<file path="src/rtl/abc_sweep_pkg.sv">
// abc_sweep_pkg: shared types and helpers for the truth-table sweep.
// Holds the FSM state enum, vector type and lowest-set-bit helper.
package abc_sweep_pkg;

  localparam int NUM_VEC = 8;

  typedef logic [2:0] vec_t;

  typedef enum logic [1:0] {
    ST_IDLE,
    ST_SETTLE,
    ST_SAMPLE,
    ST_DONE
  } state_t;

  // Index of the lowest set bit; 0 when v is all zero.
  function automatic vec_t lowest_set(input logic [NUM_VEC-1:0] v);
    vec_t r;
    r = '0;
    for (int i = NUM_VEC - 1; i >= 0; i--) begin
      if (v[i]) r = vec_t'(i);
    end
    return r;
  endfunction

endpackage

</file>
<file path="src/rtl/abc_sweep_ctrl_settle_timer.sv">
// settle_timer: counts SETTLE cycles while i_clear is low.
// Ports: clk, reset_n, i_clear (hold count at 0), o_expire (pulse).
module settle_timer #(
  parameter int SETTLE = 2
) (
  input  logic clk,
  input  logic reset_n,
  input  logic i_clear,
  output logic o_expire
);

  localparam logic [3:0] LAST = 4'(SETTLE - 1);

  logic [3:0] r_cnt;
  logic       w_expire;

  // Fires in the SETTLE-th cycle after i_clear drops.
  assign w_expire = !i_clear && (r_cnt == LAST);
  assign o_expire = w_expire;

  always_ff @(posedge clk or negedge reset_n) begin
    if (!reset_n) begin
      r_cnt <= '0;
    end else if (i_clear || w_expire) begin
      r_cnt <= '0;
    end else begin
      r_cnt <= r_cnt + 4'd1;
    end
  end

endmodule

</file>
<file path="src/rtl/abc_sweep_ctrl.sv">
// abc_sweep_ctrl: drives {a,b,c}=0..7 into a FUT, samples y per vector,
// compares the captured table against a latched expected mask.
// Ports: clk, reset_n; i_start, i_abort, i_expected[7:0], i_y in;
//        o_a/o_b/o_c, o_busy, o_done, o_table, o_mismatch, o_pass,
//        o_first_fail[2:0], o_fail_valid out.
module abc_sweep_ctrl
  import abc_sweep_pkg::*;
#(
  parameter int SETTLE = 2
) (
  input  logic               clk,
  input  logic               reset_n,
  input  logic               i_start,
  input  logic               i_abort,
  input  logic [NUM_VEC-1:0] i_expected,
  input  logic               i_y,
  output logic               o_a,
  output logic               o_b,
  output logic               o_c,
  output logic               o_busy,
  output logic               o_done,
  output logic [NUM_VEC-1:0] o_table,
  output logic [NUM_VEC-1:0] o_mismatch,
  output logic               o_pass,
  output vec_t               o_first_fail,
  output logic               o_fail_valid
);

  state_t             r_state;
  vec_t               r_idx;
  logic [NUM_VEC-1:0] r_exp;
  logic [NUM_VEC-1:0] r_table;
  logic [NUM_VEC-1:0] r_mm;
  logic               r_busy;
  logic               r_done;
  logic               r_pass;
  vec_t               r_ff;
  logic               r_fv;

  logic               w_clear;
  logic               w_expire;
  logic [NUM_VEC-1:0] w_table;
  logic [NUM_VEC-1:0] w_mm;

  assign w_clear = (r_state != ST_SETTLE);

  settle_timer #(
    .SETTLE (SETTLE)
  ) u_timer (
    .clk      (clk),
    .reset_n  (reset_n),
    .i_clear  (w_clear),
    .o_expire (w_expire)
  );

  // Table including the bit captured on this edge, so the final
  // compare sees vector 7 without an extra cycle.
  always_comb begin
    w_table        = r_table;
    w_table[r_idx] = i_y;
  end

  assign w_mm = w_table ^ r_exp;

  always_ff @(posedge clk or negedge reset_n) begin
    if (!reset_n) begin
      r_state <= ST_IDLE;
      r_idx   <= '0;
      r_exp   <= '0;
      r_table <= '0;
      r_mm    <= '0;
      r_busy  <= 1'b0;
      r_done  <= 1'b0;
      r_pass  <= 1'b0;
      r_ff    <= '0;
      r_fv    <= 1'b0;
    end else begin
      r_done <= 1'b0;
      if (r_state != ST_IDLE && i_abort) begin
        r_state <= ST_IDLE;
        r_idx   <= '0;
        r_busy  <= 1'b0;
        r_pass  <= 1'b0;
        r_fv    <= 1'b0;
      end else begin
        unique case (r_state)
          ST_IDLE: begin
            if (i_start && !i_abort) begin
              r_state <= ST_SETTLE;
              r_idx   <= '0;
              r_exp   <= i_expected;
              r_table <= '0;
              r_mm    <= '0;
              r_busy  <= 1'b1;
              r_pass  <= 1'b0;
              r_ff    <= '0;
              r_fv    <= 1'b0;
            end
          end
          ST_SETTLE: begin
            if (w_expire) r_state <= ST_SAMPLE;
          end
          ST_SAMPLE: begin
            r_table <= w_table;
            if (r_idx == vec_t'(NUM_VEC - 1)) begin
              r_state <= ST_DONE;
              r_done  <= 1'b1;
              r_mm    <= w_mm;
              r_pass  <= (w_mm == '0);
              r_ff    <= lowest_set(w_mm);
              r_fv    <= |w_mm;
            end else begin
              r_idx   <= r_idx + 3'd1;
              r_state <= ST_SETTLE;
            end
          end
          ST_DONE: begin
            r_state <= ST_IDLE;
            r_idx   <= '0;
            r_busy  <= 1'b0;
          end
          default: begin
            r_state <= ST_IDLE;
            r_busy  <= 1'b0;
          end
        endcase
      end
    end
  end

  assign o_a          = r_idx[2];
  assign o_b          = r_idx[1];
  assign o_c          = r_idx[0];
  assign o_busy       = r_busy;
  assign o_done       = r_done;
  assign o_table      = r_table;
  assign o_mismatch   = r_mm;
  assign o_pass       = r_pass;
  assign o_first_fail = r_ff;
  assign o_fail_valid = r_fv;

endmodule

</file>
<file path="config.mk">
export PLATFORM = ihp-sg13g2
export DESIGN_NAME = abc_sweep_ctrl
export DESIGN_NICKNAME = d
export VERILOG_FILES = /design/src/rtl/abc_sweep_pkg.sv /design/src/rtl/abc_sweep_ctrl_settle_timer.sv /design/src/rtl/abc_sweep_ctrl.sv
export SDC_FILE = /design/constraint.sdc
export NUM_CORES = 1
export LEC_CHECK = 0
export BUFFER_PORTS_ARGS = -buffer_cell sg13g2_buf_2
export CAP_MARGIN = 20
export CORE_UTILIZATION = 50
export CTS_CLUSTER_SIZE = 4
export DETAILED_ROUTE_END_ITERATION = 6
export GPL_ROUTABILITY_DRIVEN = 0
export PLACE_DENSITY = 0.78
export SYNTH_ARGS = -nofsm -noshare
export SYNTH_HDL_FRONTEND = slang
export SYNTH_SLANG_ARGS = --single-unit
</file>
<file path="constraint.sdc">
create_clock -name clk -period 1.2 [get_ports clk]
set_input_delay 0.06 -clock clk [delete_from_list [all_inputs] [get_ports clk]]
set_output_delay 0.06 -clock clk [all_outputs]
set_load 0.005 [all_outputs]
</file>
# --- Word level (Yosys, flattened, before mapping) ---
# Cells that the tools add are included.
word_totals:
  register_bits: 40
  inputBits: 13
  word_cells: 91
classes:
  eq_ne: 12
  add_sub_neg: 2
  n_reduce_logical: 22
  n_lt_le_gt_ge: 2
  mux: 40
  bitwise: 2
op_table:
  columns: ["cell", "count"]
  rows:
  - ["$mux 3", 12]
  - ["$pmux 8 s2", 2]
  - ["$mux 8", 2]
  - ["$reduce_and 3->1", 4]
  - ["$mux 1", 11]
  - ["$ne 3x3->1 const B", 3]
  - ["$pmux 3 s3", 1]
  - ["$bwmux 8", 1]
  - ["$logic_not 8->1", 1]
  - ["$mux 2", 4]
  - ["$pmux 2 s4", 1]
  - ["$reduce_or 8->1", 1]
  - ["$xor 8x8->8", 1]
  - ["$pmux 1 s2", 3]
  - ["$pmux 3 s2", 1]
  - ["$reduce_bool 3->1", 2]
  - ["$add 4x1->4 const B", 1]
  - ["$eq 2x2->1 const B", 2]
  - ["$eq 4x1->1 const B", 1]
  - ["$logic_and 1x1->1", 4]
  - ["$lt 3x4->1 const B", 1]
  - ["$mux 4", 1]
  - ["$ne 2x2->1 const B", 2]
  - ["$reduce_and 2->1", 2]
  - ["other kinds (14)", 16]

# --- Depth between registers and ports, before layout ---
# Gate-level depths: netlist of the first run.
depth:
  word_depth: 16
  depth_mapped: 7
  mapped_depth_nobuf: 6

# --- Hierarchy ---
# Synthesis of the first run repeated with hierarchy kept, for this count alone.
hier_totals:
  hier_cells: 221
  area_unflattened_um2: 3811.9
modules_own_cells:
  columns: ["mod", "seq_area_each_um2", "area_per_inst_um2", "n_inst", "cells_per_inst"]
  rows:
  - ["abc_sweep_ctrl", 1763.6, 3494.4, 1, 204]
  - ["settle_timer", 196.0, 317.5, 1, 17]

# --- Worst setup path after synthesis of the first run ---
# OpenSTA, ideal clock, no wires.
synth_path:
  kind: "register to register"
  start: "register r_idx[2]"
  end: "register r_pass (netlist: o_pass)"
  arrival_ps: 1123
  path_buffers: 1
  slack_ps: -40
  stages_incl_launch_ff: 8
  setup_ps: 117
  path_cell_list: "dfrbpq_1 buf_8 nand3b_1 mux2_1 xnor2_1 nand4_1 nor3_2 a21o_1"
synth_between:
  elab_chain_cells: 10
synth_lines:
  columns: ["item", "line_no", "text"]
  rows:
  - ["start: declaration", "abc_sweep_ctrl.sv:30", "vec_t r_idx;"]
  - ["start signal: assignment", "abc_sweep_ctrl.sv:113", "r_idx <= r_idx + 3'd1;"]
  - ["$lt 3x4->1 (not written as such) / $ge 3x1->1 (equally long branches)", "abc_sweep_ctrl.sv:60", "w_table[r_idx] = i_y;"]
  - ["$logic_and 1x1->1 (not written as such)", "abc_sweep_ctrl.sv:60", null]
  - ["$mux 1 (not written as such)", "abc_sweep_ctrl.sv:60", null]
  - ["$demux 1 s3", "abc_sweep_ctrl.sv:60", null]
  - ["$bwmux 8", "abc_sweep_ctrl.sv:60", null]
  - ["$xor 8x8->8", "abc_sweep_ctrl.sv:63", "assign w_mm = w_table ^ r_exp;"]
  - ["$logic_not 8->1", "abc_sweep_ctrl.sv:109", "r_pass <= (w_mm == '0);"]
  - ["$mux 1", "abc_sweep_ctrl.sv:105", "if (r_idx == vec_t'(NUM_VEC - 1)) begin"]
  - ["$pmux 1 s2", "abc_sweep_ctrl.sv:86", "unique case (r_state)"]
  - ["$mux 1", "abc_sweep_ctrl.sv:79", "if (r_state != ST_IDLE && i_abort) begin"]
  - ["end signal: assignment", "abc_sweep_ctrl.sv:109", null]
  - ["end: declaration", "abc_sweep_ctrl.sv:36", "logic r_pass;"]
# Several ways; a longest one is shown, not always the timed one. The select of a mux whose other input is x is not followed.
# A chain may end at the register's enable or synchronous reset.

# --- Final worst setup path of the first run ---
layout_path:
  start: "register r_idx[2]"
  end: "register r_ff[0] (netlist: o_first_fail[0])"
layout_between:
  elab_chain_cells: 16
layout_lines:
  columns: ["item", "line_no", "text"]
  rows:
  - ["$lt 3x4->1 (not written as such) / $ge 3x1->1 (equally long branches)", "abc_sweep_ctrl.sv:60", null]
  - ["$logic_and 1x1->1 (not written as such)", "abc_sweep_ctrl.sv:60", null]
  - ["$mux 1 (not written as such)", "abc_sweep_ctrl.sv:60", null]
  - ["$demux 1 s3", "abc_sweep_ctrl.sv:60", null]
  - ["$bwmux 8", "abc_sweep_ctrl.sv:60", null]
  - ["$xor 8x8->8", "abc_sweep_ctrl.sv:63", null]
  - ["$mux 3 (8 in series)", "abc_sweep_pkg.sv:21", "if (v[i]) r = vec_t'(i);"]
  - ["$mux 3", "abc_sweep_ctrl.sv:105", null]
  - ["$pmux 3 s2", "abc_sweep_ctrl.sv:86", null]
  - ["end signal: assignment", "abc_sweep_ctrl.sv:110", "r_ff <= lowest_set(w_mm);"]
  - ["end: declaration", "abc_sweep_ctrl.sv:37", "vec_t r_ff;"]
# Several ways; a longest one is shown, not always the timed one. The select of a mux whose other input is x is not followed.

==> results of run 1 <==
worst reg2reg max path, stage by stage, from the launching register on:
cell and delay [ns]:
sg13g2_dfrbpq_2 0.23, sg13g2_buf_8 0.09, sg13g2_nand3b_1 0.13, sg13g2_mux2_1 0.16, sg13g2_xor2_1 0.16, sg13g2_o21ai_1 0.10
sg13g2_a21o_1 0.12, sg13g2_a221oi_1 0.11
state kept, by name, summed over array words and instances (netlist names):
name	count
o_mismatch	8
o_table	8
r_exp	8
u_timer.r_cnt	4
o_first_fail	3
r_idx	3
r_state	2
o_busy	1
o_done	1
o_fail_valid	1
o_pass	1
cell usage in the layout (no fill, tap or decap), types with 9 or more instances in the layout:
| master | Yosys | final |
|---|---|---|
| sg13g2_dfrbpq_1 | 40 | 37 |
| sg13g2_nand3_1 | 14 | 14 |
| sg13g2_nand2_1 | 16 | 16 |
| sg13g2_nor2_1 | 11 | 10 |
| sg13g2_o21ai_1 | 25 | 25 |
| sg13g2_buf_1 | 6 | 45 |
| sg13g2_nand2b_1 | 19 | 19 |
| sg13g2_buf_4 | 1 | 11 |
| sg13g2_inv_1 | 9 | 9 |
| sg13g2_mux2_1 | 13 | 13 |
| sg13g2_buf_2 | 0 | 44 |
logic make-up (layout without fill, tap and decap cells):
logic type / after synthesis / after routing / synth area share
buf+inv: 18 / 118 / 0.0410
simple gates: 94 / 94 / 0.228
compound gates: 45 / 45 / 0.117
flops: 40 / 40 / 0.521
mux: 13 / 13 / 0.0627
xor+xnor: 8 / 8 / 0.0308
final timing paths:
| kind | from | to | cells past startpoint |
|---|---|---|---|
| max | r_idx[2] | o_first_fail[0] | 7 |
| min | i_expected[4] | r_exp[4] | 2 |
| min reg2reg | o_fail_valid | o_fail_valid | 2 |
| min in group asynchronous | reset_n | r_idx[1] | 2 |
| max reg2reg | r_idx[2] | o_first_fail[0] | 7 |
| max in group asynchronous | reset_n | o_fail_valid | 2 |
through the flow:
stage | setup TNS [ns] | setup WS, ns | power (W) | hold slack (ns) | cells
2_1_floorplan | -0.0158 | -0.0158 | 0.00225 | 0.116 | 218
3_3_place_gp | -0.0564 | -0.0313 | 0.00239 | 0.234 | 292
3_5_place_dp | -0.243 | -0.0827 | 0.00240 | 0.242 | 292
4_1_cts | -0.0443 | -0.0230 | 0.00306 | 0.00552 | 310
5_1_grt | -0.419 | -0.102 | 0.00318 | 0.00188 | 318
6_report | -0.0938 | -0.0427 | 0.00307 | 0.0217 | 318
power by group through the flow:
| stage | sequential [W] | clock (W) | combinational (W) |
|---|---|---|---|
| 2_1_floorplan | 0.00199 | 0 | 0.000259 |
| 3_3_place_gp | 0.00200 | 0 | 0.000387 |
| 3_5_place_dp | 0.00201 | 0 | 0.000396 |
| 4_1_cts | 0.00198 | 0.000670 | 0.000406 |
| 5_1_grt | 0.00199 | 0.000722 | 0.000469 |
| 6_report | 0.00198 | 0.000658 | 0.000428 |
per-layer routing:
layer / vias up / wire, µm
Metal1: 986 / -
Metal5: - / 0
Metal4: 0 / 120
Metal2: 857 / 3850
Metal3: 37 / 3170
what timing repair did:
item	4_1_cts	5_1_grt
hold buffers	1	7
hold endpoints to repair	1	7
pin swaps	3	5
resized for setup	7	3
setup buffers	1	1
endpoints found under the setup margin	5	7
final cells by class:
| class | count | area (µm²) | area share |
|---|---|---|---|
| clock buffer | 16 | 181 | 0.0383 |
| inverter | 9 | 49.0 | 0.0103 |
| multi-input combinational | 160 | 1680 | 0.355 |
| sequential | 40 | 1970 | 0.415 |
| timing repair buffer | 93 | 858 | 0.181 |
==> results.md, run 1 <==
* Area growth from synthesis to layout at 25.8%
* Top cell type's share of synthesized area at 0.521
* Max Transition Viols Final at 0
* Sequential area share after synthesis at 0.521
* Number of failing setup endpoints in the final timing report at 3
* Global routing usage summed across all routing layers at 0.0704
* Critical path's top delay family: compound AO/OA/AOI/OAI gates
* Worst voltage drop across the vdd grid at 4340 µV
* RSZ-0062 raised after global routing: true
* Leakage power at 178 nW
* P_int at 0.00248 W
* Effective utilization at floorplan at 0.524
* Metal2 Track Usage GR at 0.181
* # rows at 22
* Maximum fanout encountered on the critical timing path at 8
* Count of input and output buffers at 38
* CTS clock-pin slew for the worst setup and hold paths at 0.05 ns
* Pin count of the biggest net entering global routing at 9
* Post-Route Utilization at 0.659
* Most repeated cell in the gate-level netlist after synthesis: sg13g2_dfrbpq_1
* Drt drc at 0
* Most used flip-flop cell after synthesis: sg13g2_dfrbpq_1
* Final hold violation count at 0
* DR WL/cell at 22.5 µm
* Total detailed-routing wirelength at 7150 µm
* CP Data Required Time at 1.29 ns
* Largest cells by area after synthesis: sg13g2_dfrbpq_1 52%, sg13g2_mux2_1 6.3%, sg13g2_o21ai_1 6.0%, sg13g2_nand2b_1 4.6%, sg13g2_nand3_1 3.4%
* Vias/cell at 5.91
* Kind of path behind the tightest hold check: in2reg
* Pwr/cell area at 648 mW/mm²
* Detailed placer's ending HPWL at 5360 µm
* Relative contribution of sequential cells to total power at 0.646
* Distinct cell type count of the synthesized netlist at 27
* Max Cap Violations at 0
* Total placed instance area at 0.00435 mm²
* CP cell instances: buf_8 -> nand3b_1 -> mux2_1 -> xor2_1 -> o21ai_1 -> a21o_1 -> a221oi_1
* CTS tree: built
* H-tree Lvls at 3
* Switch share at 0.192
* Starting DRC count in detailed routing at 138
* First-pass GRT wire length at 11500 µm
* Max clock buf depth at 2
* Summed instance area of the synthesized netlist at 0.00376 mm²
* Die Height at 122 µm
* Failing checks: negative setup slack
* DR vias at 1880
* CP Buf/Inv Count at 1
* Number of antenna violations at the first check in global routing at 0
* Post-synthesis net count at 231
* Clock buffer count from CTS at 9
* Fmax at 0.805 GHz
* Relative slew slack at 0.903
* Number of synthesized register bits at 40
* Global routing Metal3 resource utilization at 0.109
* Global routing Metal4 resource utilization at 0
* Post-synth top cells: 40 x sg13g2_dfrbpq_1, 25 x sg13g2_o21ai_1, 19 x sg13g2_nand2b_1, 16 x sg13g2_nand2_1, 14 x sg13g2_nand3_1
* Cell accounting for the most synthesized area: sg13g2_dfrbpq_1
* Worst setup path class: reg2reg
* Relative contribution of the clock network to total power at 0.214
* Number of top-level design ports at 39
* DIE WIDTH at 122 µm
* Fin area at 0.00474 mm²
* Kind of start point of the critical path: flop
* Final worst clock skew at 0.00519 ns
* Data arrival time of the critical path at 1.34 ns
* Latest clock arrival within the worst-skew pair at 0.23 ns
* Peak per-stage delay on the critical path at 0.23 ns
* Synth warnings at 1
* Core footprint at 0.00719 mm²
* Final global-route overflow total at 0
* Clock sink count at 40
* Post-layout minimum cycle time at 1.24 ns
* Layout Nets at 326
* Worst-case setup margin in the final layout at -0.0427 ns
* Most Crowded Layer GR: Metal2
* Slew at the pin with the worst max-slew slack at 0.244 ns
* Mapped Cells at 218
* Number of optimization iterations in the first detailed-route pass at 4
* DIE AREA at 0.0148 mm²
* Avg Synthesized Cell Area at 17.3 µm²
* Type of element capturing the critical path: flop
* Ratio of cells with drive above 1 in the final layout at 0.211
* Worst-path cell with the longest stage delay: sg13g2_dfrbpq_2
* Antenna diode instance count at 0
* Worst setup slack for register-to-register paths at -0.04 ns
* Count of filler cells inserted in the layout at 373
* Root buffer selected by CTS: sg13g2_buf_4
* Number of tapcells at 0
* Final worst path period share at 1.04
* Final ANT Viol Nets at 0
* Number of global-route vias before repair at 1936
* Max-fanout violation count at 0
* Portion of total power attributed to combinational logic at 0.140
* Sw Pwr at 0.000590 W
* Outcome: finished with violations
Note: power is estimated with default switching activity, not from simulation.
==> inputs of run 2 (changes only) <==
==> constraint.sdc (replaced) <==
create_clock -name clk -period 1.2 [get_ports clk]
set_input_delay 0.12 -clock clk [delete_from_list [all_inputs] [get_ports clk]]
set_output_delay 0.12 -clock clk [all_outputs]
set_load 0.005 [all_outputs]
==> results.md, run 2 (synthesis results as in run 1) <==
* Fin area at 0.00468 mm² (was 0.00474 mm²)
* DR WL/cell at 23.9 µm (was 22.5 µm)
* Worst voltage drop across the vdd grid at 4850 µV (was 4340 µV)
* Core footprint at 0.00719 mm² (unchanged)
* Critical register-to-register path startpoint: r_idx[2] (unchanged)
* Kind of path behind the tightest hold check: in2reg (unchanged)
* CTS tree: built (unchanged)
* WL Metal4 at 254 µm (was 120 µm)
* Number of top-level design ports at 39 (unchanged)
* Antenna diode instance count at 0 (unchanged)
* Clock sink count at 40 (unchanged)
* Number of global-route vias before repair at 1842 (was 1936)
* Final global-route overflow total at 0 (unchanged)
* Post-layout minimum cycle time at 1.29 ns (was 1.24 ns)
* Fmax at 0.776 GHz (was 0.805 GHz)
* Total detailed-routing wirelength at 7520 µm (was 7150 µm)
* Hold path startpoint: i_abort (was i_expected[4])
* Data arrival time of the critical path at 1.37 ns (was 1.34 ns)
* Max-fanout violation count at 0 (unchanged)
* Number of optimization iterations in the first detailed-route pass at 4 (unchanged)
* Relative slew slack at 0.895 (was 0.903)
* Most frequent standard cell in the layout excluding fill and tap cells: sg13g2_buf_2 (was sg13g2_buf_1)
* Vias/cell at 5.91 (about the same)
* DIE AREA at 0.0148 mm² (unchanged)
* End point of the most critical hold path: r_state[1] (was r_exp[4])
* Most Crowded Layer GR: Metal2 (unchanged)
* Slew at the pin with the worst max-slew slack at 0.264 ns (was 0.244 ns)
* Area growth from synthesis to layout at 24.4% (was 25.8%)
* Final ANT Viol Nets at 0 (unchanged)
* Metal2 Track Usage GR at 0.187 (was 0.181)
* DR vias at 1862 (was 1880)
* Final worst clock skew at 0.00732 ns (was 0.00519 ns)
* First-pass GRT wire length at 11600 µm (was 11500 µm)
* CTS clock-pin slew for the worst setup and hold paths at 0.04 ns (was 0.05 ns)
* Number of cell instances on the worst register-to-register path at 8 (was 7)
* CP Data Required Time at 1.28 ns (was 1.29 ns)
* Total placed instance area at 0.00438 mm² (was 0.00435 mm²)
* H-tree Lvls at 3 (unchanged)
* Failing checks: negative setup slack (unchanged)
* Max Cap Violations at 0 (unchanged)
* RSZ-0062 raised after global routing: true (unchanged)
* Layout Nets at 323 (was 326)
* Kind of start point of the critical path: flop (unchanged)
* Worst setup path class: reg2reg (unchanged)
* Number of failing setup endpoints in the final timing report at 5 (was 3)
* Max Transition Viols Final at 0 (unchanged)
* Post-route Metal2 wirelength at 4100 µm (was 3850 µm)
* DIE WIDTH at 122 µm (unchanged)
* Worst-case setup margin in the final layout at -0.0883 ns (was -0.0427 ns)
* Outcome: finished with violations (unchanged)
* Leakage power at 182 nW (was 178 nW)
* Global routing usage summed across all routing layers at 0.0718 (was 0.0704)
* Root buffer selected by CTS: sg13g2_buf_4 (unchanged)
* Count of input and output buffers at 38 (unchanged)
* Number of hold buffers added after CTS at 0 (was 1)
* Final hold violation count at 0 (unchanged)
* Final worst path period share at 1.07 (was 1.04)
* Max clock buf depth at 2 (unchanged)
* Ratio of cells with drive above 1 in the final layout at 0.235 (was 0.211)
* Total Metal3 wirelength after detailed routing at 3170 µm (about the same)
* Starting DRC count in detailed routing at 119 (was 138)
* Pin count of the biggest net entering global routing at 9 (unchanged)
* Global routing Metal3 resource utilization at 0.109 (about the same)
* Worst r2r dst: o_first_fail[0] (unchanged)
* Pwr/cell area at 657 mW/mm² (was 648 mW/mm²)
* Maximum fanout encountered on the critical timing path at 6 (was 8)
* Type of element capturing the critical path: flop (unchanged)
* Number of tapcells at 0 (unchanged)
* Top library cells by usage in the layout, fill and taps aside: 49 x sg13g2_buf_2, 43 x sg13g2_buf_1, 37 x sg13g2_dfrbpq_1 (was 45 x sg13g2_buf_1, 44 x sg13g2_buf_2, 37 x sg13g2_dfrbpq_1)
* Die Height at 122 µm (unchanged)
* Number of antenna violations at the first check in global routing at 0 (unchanged)
* Worst setup slack for register-to-register paths at -0.09 ns (was -0.04 ns)
* Drt drc at 0 (unchanged)
* Pre-CTS worst setup slack at -0.142 ns (was -0.0827 ns)
* Global routing Metal4 resource utilization at 0 (unchanged)
* Clock buffer count from CTS at 9 (unchanged)
* Detailed placer's ending HPWL at 5720 µm (was 5360 µm)
* Hold Path Cell Cnt at 2 (unchanged)
* # rows at 22 (unchanged)
* Effective utilization at floorplan at 0.524 (unchanged)
* Latest clock arrival within the worst-skew pair at 0.23 ns (about the same)
## run 2: changes by cell type in the layout (fill, tap and decap cells not counted), sizes merged
cell	delta
dlygate4sd3	-8
buf	+5
## run 2: worst max-delay path: stages, from the launching register on
cell             delay [ns]
sg13g2_dfrbpq_2        0.22
sg13g2_buf_1           0.09
sg13g2_nand3b_1        0.12
sg13g2_mux2_1          0.17
sg13g2_xnor2_1         0.10
sg13g2_buf_1           0.11
sg13g2_nand2b_1        0.08
sg13g2_a21o_1          0.12
sg13g2_a221oi_1        0.14
## run 2: timing repair
item	CTS	global route
setup endpoints to repair	5	7
pin swaps	6	4
resized for setup	8	4
setup buffers	5	4
## run 2: per-layer routing
layer | up-vias | share of wire
Metal1 | 981 | -
Metal2 | 827 | 0.54
Metal3 | 54 | 0.42
Metal4 | 0 | 0.034
Metal5 | - | 0
## run 2: final cells by class
type	instances	area, µm²
multi-input combinational	160	1680
inverter	9	50.8
clock buffer	16	181
timing repair buffer	90	806
fill	376	2500
sequential	40	1970
## run 2: how the worst max path moves through the flow
stage / start / endpoint / slack, ns / cells after the start
finish: r_idx[2] / o_first_fail[0] / -0.09 / 8
global route: r_idx[2] / o_first_fail[0] / -0.18 / 8
CTS: r_idx[2] / o_pass / -0.08 / 8
detailed placement: r_idx[2] / o_first_fail[0] / -0.14 / 7
global placement: r_idx[2] / o_pass / -0.03 / 8
floorplan: r_idx[2] / o_pass / -0.02 / 7
## run 2: metrics by stage
step                      hold slack (ns)  setup TNS (ns)  total power (W)  utilization  cells
after floorplan                     0.176         -0.0158          0.00225            -    218
after global placement              0.279         -0.0308          0.00240        0.609    290
after detailed placement            0.281          -0.424          0.00242        0.609    290
after CTS                          0.0673          -0.227          0.00307        0.645    311
after global routing               0.0537          -0.723          0.00320        0.652    315
final                              0.0775          -0.287          0.00308        0.652    315
## run 2: report_power, final
group,switching [W],internal [W],total (W)
combinational,0.000217,0.000221,0.000439
clock,0.000311,0.000340,0.000651
sequential,0.0000664,0.00192,0.00199
total,0.000595,0.00248,0.00308
==> inputs of run 3 (changes only) <==
==> constraint.sdc (replaced) <==
create_clock -name clk -period 1 [get_ports clk]
set_input_delay 0.1 -clock clk [delete_from_list [all_inputs] [get_ports clk]]
set_output_delay 0.1 -clock clk [all_outputs]
set_load 0.005 [all_outputs]
==> results.md, run 3 (synthesis results as in run 1) <==
* Outcome: finished with violations (unchanged)
* Failing checks: negative setup slack (unchanged)
* Fmax at 0.801 GHz (was 0.776 GHz)
* Final global-route overflow total at 0 (unchanged)
* Max clock buf depth at 2 (unchanged)
* CP cell instances: buf_1 -> nand3b_1 -> mux2_1 -> xnor2_1 -> nand4_1 -> nor3_2 -> a21o_1 (was buf_1 -> nand3b_1 -> mux2_1 -> xnor2_1 -> buf_1 -> nand2b_1 -> a21o_1 -> a221oi_1)
* Max-fanout violation count at 0 (unchanged)
* Total placed instance area at 0.00467 mm² (was 0.00438 mm²)
* Hold Path Cell Cnt at 2 (unchanged)
* Layout Nets at 351 (was 323)
* Die Height at 122 µm (unchanged)
* Number of cell instances on the worst register-to-register path at 7 (was 8)
* Global routing usage summed across all routing layers at 0.0751 (was 0.0718)
* Antenna diode instance count at 0 (unchanged)
* Number of tapcells at 0 (unchanged)
* Data arrival time of the critical path at 1.35 ns (was 1.37 ns)
* CTS tree: built (unchanged)
* Max Transition Viols Final at 0 (unchanged)
* Kind of path behind the tightest hold check: in2reg (unchanged)
* Number of global-route vias before repair at 2002 (was 1842)
* Count of input and output buffers at 38 (unchanged)
* Worst-case setup margin in the final layout at -0.248 ns (was -0.0883 ns)
* DR WL/cell at 22.8 µm (was 23.9 µm)
* Global routing Metal3 resource utilization at 0.111 (was 0.109)
* Worst-path cell with the longest stage delay: sg13g2_dfrbpq_2 (unchanged)
* Final hold violation count at 0 (unchanged)
* Latest clock arrival within the worst-skew pair at 0.23 ns (about the same)
* Worst r2r dst: o_pass (was o_first_fail[0])
* Total detailed-routing wirelength at 7830 µm (was 7520 µm)
* Worst voltage drop across the vdd grid at 5010 µV (was 4850 µV)
* Vias/cell at 5.74 (was 5.91)
* Final ANT Viol Nets at 0 (unchanged)
* Most Crowded Layer GR: Metal2 (unchanged)
* Global routing Metal4 resource utilization at 0 (unchanged)
* Core footprint at 0.00719 mm² (unchanged)
* Kind of start point of the critical path: flop (unchanged)
* Metal2 Track Usage GR at 0.199 (was 0.187)
* H-tree Lvls at 3 (unchanged)
* Number of optimization iterations in the first detailed-route pass at 4 (unchanged)
* First-pass GRT wire length at 12200 µm (was 11600 µm)
* Number of failing setup endpoints in the final timing report at 13 (was 5)
* Hold path startpoint: i_expected[4] (was i_abort)
* Clock buffer count from CTS at 9 (unchanged)
* Final worst path period share at 1.25 (was 1.07)
* CP Data Required Time at 1.11 ns (was 1.28 ns)
* Worst setup slack for register-to-register paths at -0.25 ns (was -0.09 ns)
* Slew at the pin with the worst max-slew slack at 0.215 ns (was 0.264 ns)
* Pwr/cell area at 746 mW/mm² (was 657 mW/mm²)
* Effective utilization at floorplan at 0.524 (unchanged)
* Setup Total Neg Slack at -1.74 ns (was -0.287 ns)
* DIE AREA at 0.0148 mm² (unchanged)
* Root buffer selected by CTS: sg13g2_buf_4 (unchanged)
* Final worst clock skew at 0.00547 ns (was 0.00732 ns)
* Clock sink count at 40 (unchanged)
* Maximum fanout encountered on the critical timing path at 6 (unchanged)
* Fin area at 0.00503 mm² (was 0.00468 mm²)
* Critical register-to-register path startpoint: r_idx[2] (unchanged)
* Worst setup path class: reg2reg (unchanged)
* Detailed placer's ending HPWL at 5980 µm (was 5720 µm)
* Peak per-stage delay on the critical path at 0.22 ns (about the same)
* # rows at 22 (unchanged)
* Pin count of the biggest net entering global routing at 9 (unchanged)
* Top library cells by usage in the layout, fill and taps aside: 64 x sg13g2_buf_1, 48 x sg13g2_buf_2, 37 x sg13g2_dfrbpq_1 (was 49 x sg13g2_buf_2, 43 x sg13g2_buf_1, 37 x sg13g2_dfrbpq_1)
* CTS clock-pin slew for the worst setup and hold paths at 0.05 ns (was 0.04 ns)
* Max Cap Violations at 0 (unchanged)
* Area growth from synthesis to layout at 33.7% (was 24.4%)
* End point of the most critical hold path: r_exp[4] (was r_state[1])
* Leakage power at 168 nW (was 182 nW)
* Starting DRC count in detailed routing at 107 (was 119)
* Relative slew slack at 0.914 (was 0.895)
* Number of hold buffers added after CTS at 0 (unchanged)
* DR vias at 1969 (was 1862)
* Number of top-level design ports at 39 (unchanged)
* Critical path's top delay family: simple AND/OR/NAND/NOR gates (was compound AO/OA/AOI/OAI gates)
* Type of element capturing the critical path: flop (unchanged)
* Most frequent standard cell in the layout excluding fill and tap cells: sg13g2_buf_1 (was sg13g2_buf_2)
* Drt drc at 0 (unchanged)
* Post-layout minimum cycle time at 1.25 ns (was 1.29 ns)
* RSZ-0062 raised after global routing: true (unchanged)
* CP Buf/Inv Count at 1 (was 2)
* DIE WIDTH at 122 µm (unchanged)
* Ratio of cells with drive above 1 in the final layout at 0.254 (was 0.235)
* Number of antenna violations at the first check in global routing at 0 (unchanged)
-- run 3: changes by cell type in the layout (fill, tap and decap cells not counted), sizes merged --
cell / delta
buf: +28
-- run 3: repair_timing --
| item | CTS | global route |
|---|---|---|
| setup buffers | 2 | 8 |
| pin swaps | 11 | 9 |
| resized for setup | 6 | 17 |
| setup endpoints to repair | 14 | 27 |
-- run 3: cell type report --
type                    instances  area, µm²
flip-flops and latches         40       1970
inverters                       9       50.8
clock buffers                  16        181
repair buffers                118       1130
multi-input cells             160       1710
fillers                       340       2150
-- run 3: how the worst max path moves through the flow --
stage              from  depth (start not counted)  endpoint  slack (ns)
3_5_place_dp   r_idx[2]                          7    o_pass       -0.23
4_1_cts        r_idx[0]                          6    o_pass       -0.20
5_1_grt        r_idx[2]                          7    o_pass       -0.32
6_report       r_idx[2]                          7    o_pass       -0.25
2_1_floorplan  r_idx[2]                          7    o_pass       -0.19
3_3_place_gp   r_idx[2]                          8    o_pass       -0.17
-- run 3: routing by layer --
layer,vias up,wire (µm)
Metal1,1039,-
Metal2,882,4350
Metal3,48,3240
Metal4,0,241
Metal5,-,0
-- run 3: metrics by stage --
stage	util	power, W	instances	hold WS [ns]	setup slack, ns
finish	0.701	0.00376	343	0.0607	-0.248
global route	0.701	0.00391	343	0.0392	-0.324
CTS	0.681	0.00376	337	0.0481	-0.202
detailed placement	0.650	0.00298	320	0.279	-0.231
global placement	0.650	0.00296	320	0.277	-0.175
floorplan	-	0.00270	218	0.156	-0.193
-- run 3: report_power, final --
| group | internal (W) | total [W] | switching, W |
|---|---|---|---|
| registers | 0.00231 | 0.00238 | 0.0000704 |
| logic | 0.000311 | 0.000604 | 0.000293 |
| clock network | 0.000408 | 0.000775 | 0.000367 |
| total | 0.00302 | 0.00376 | 0.000731 |
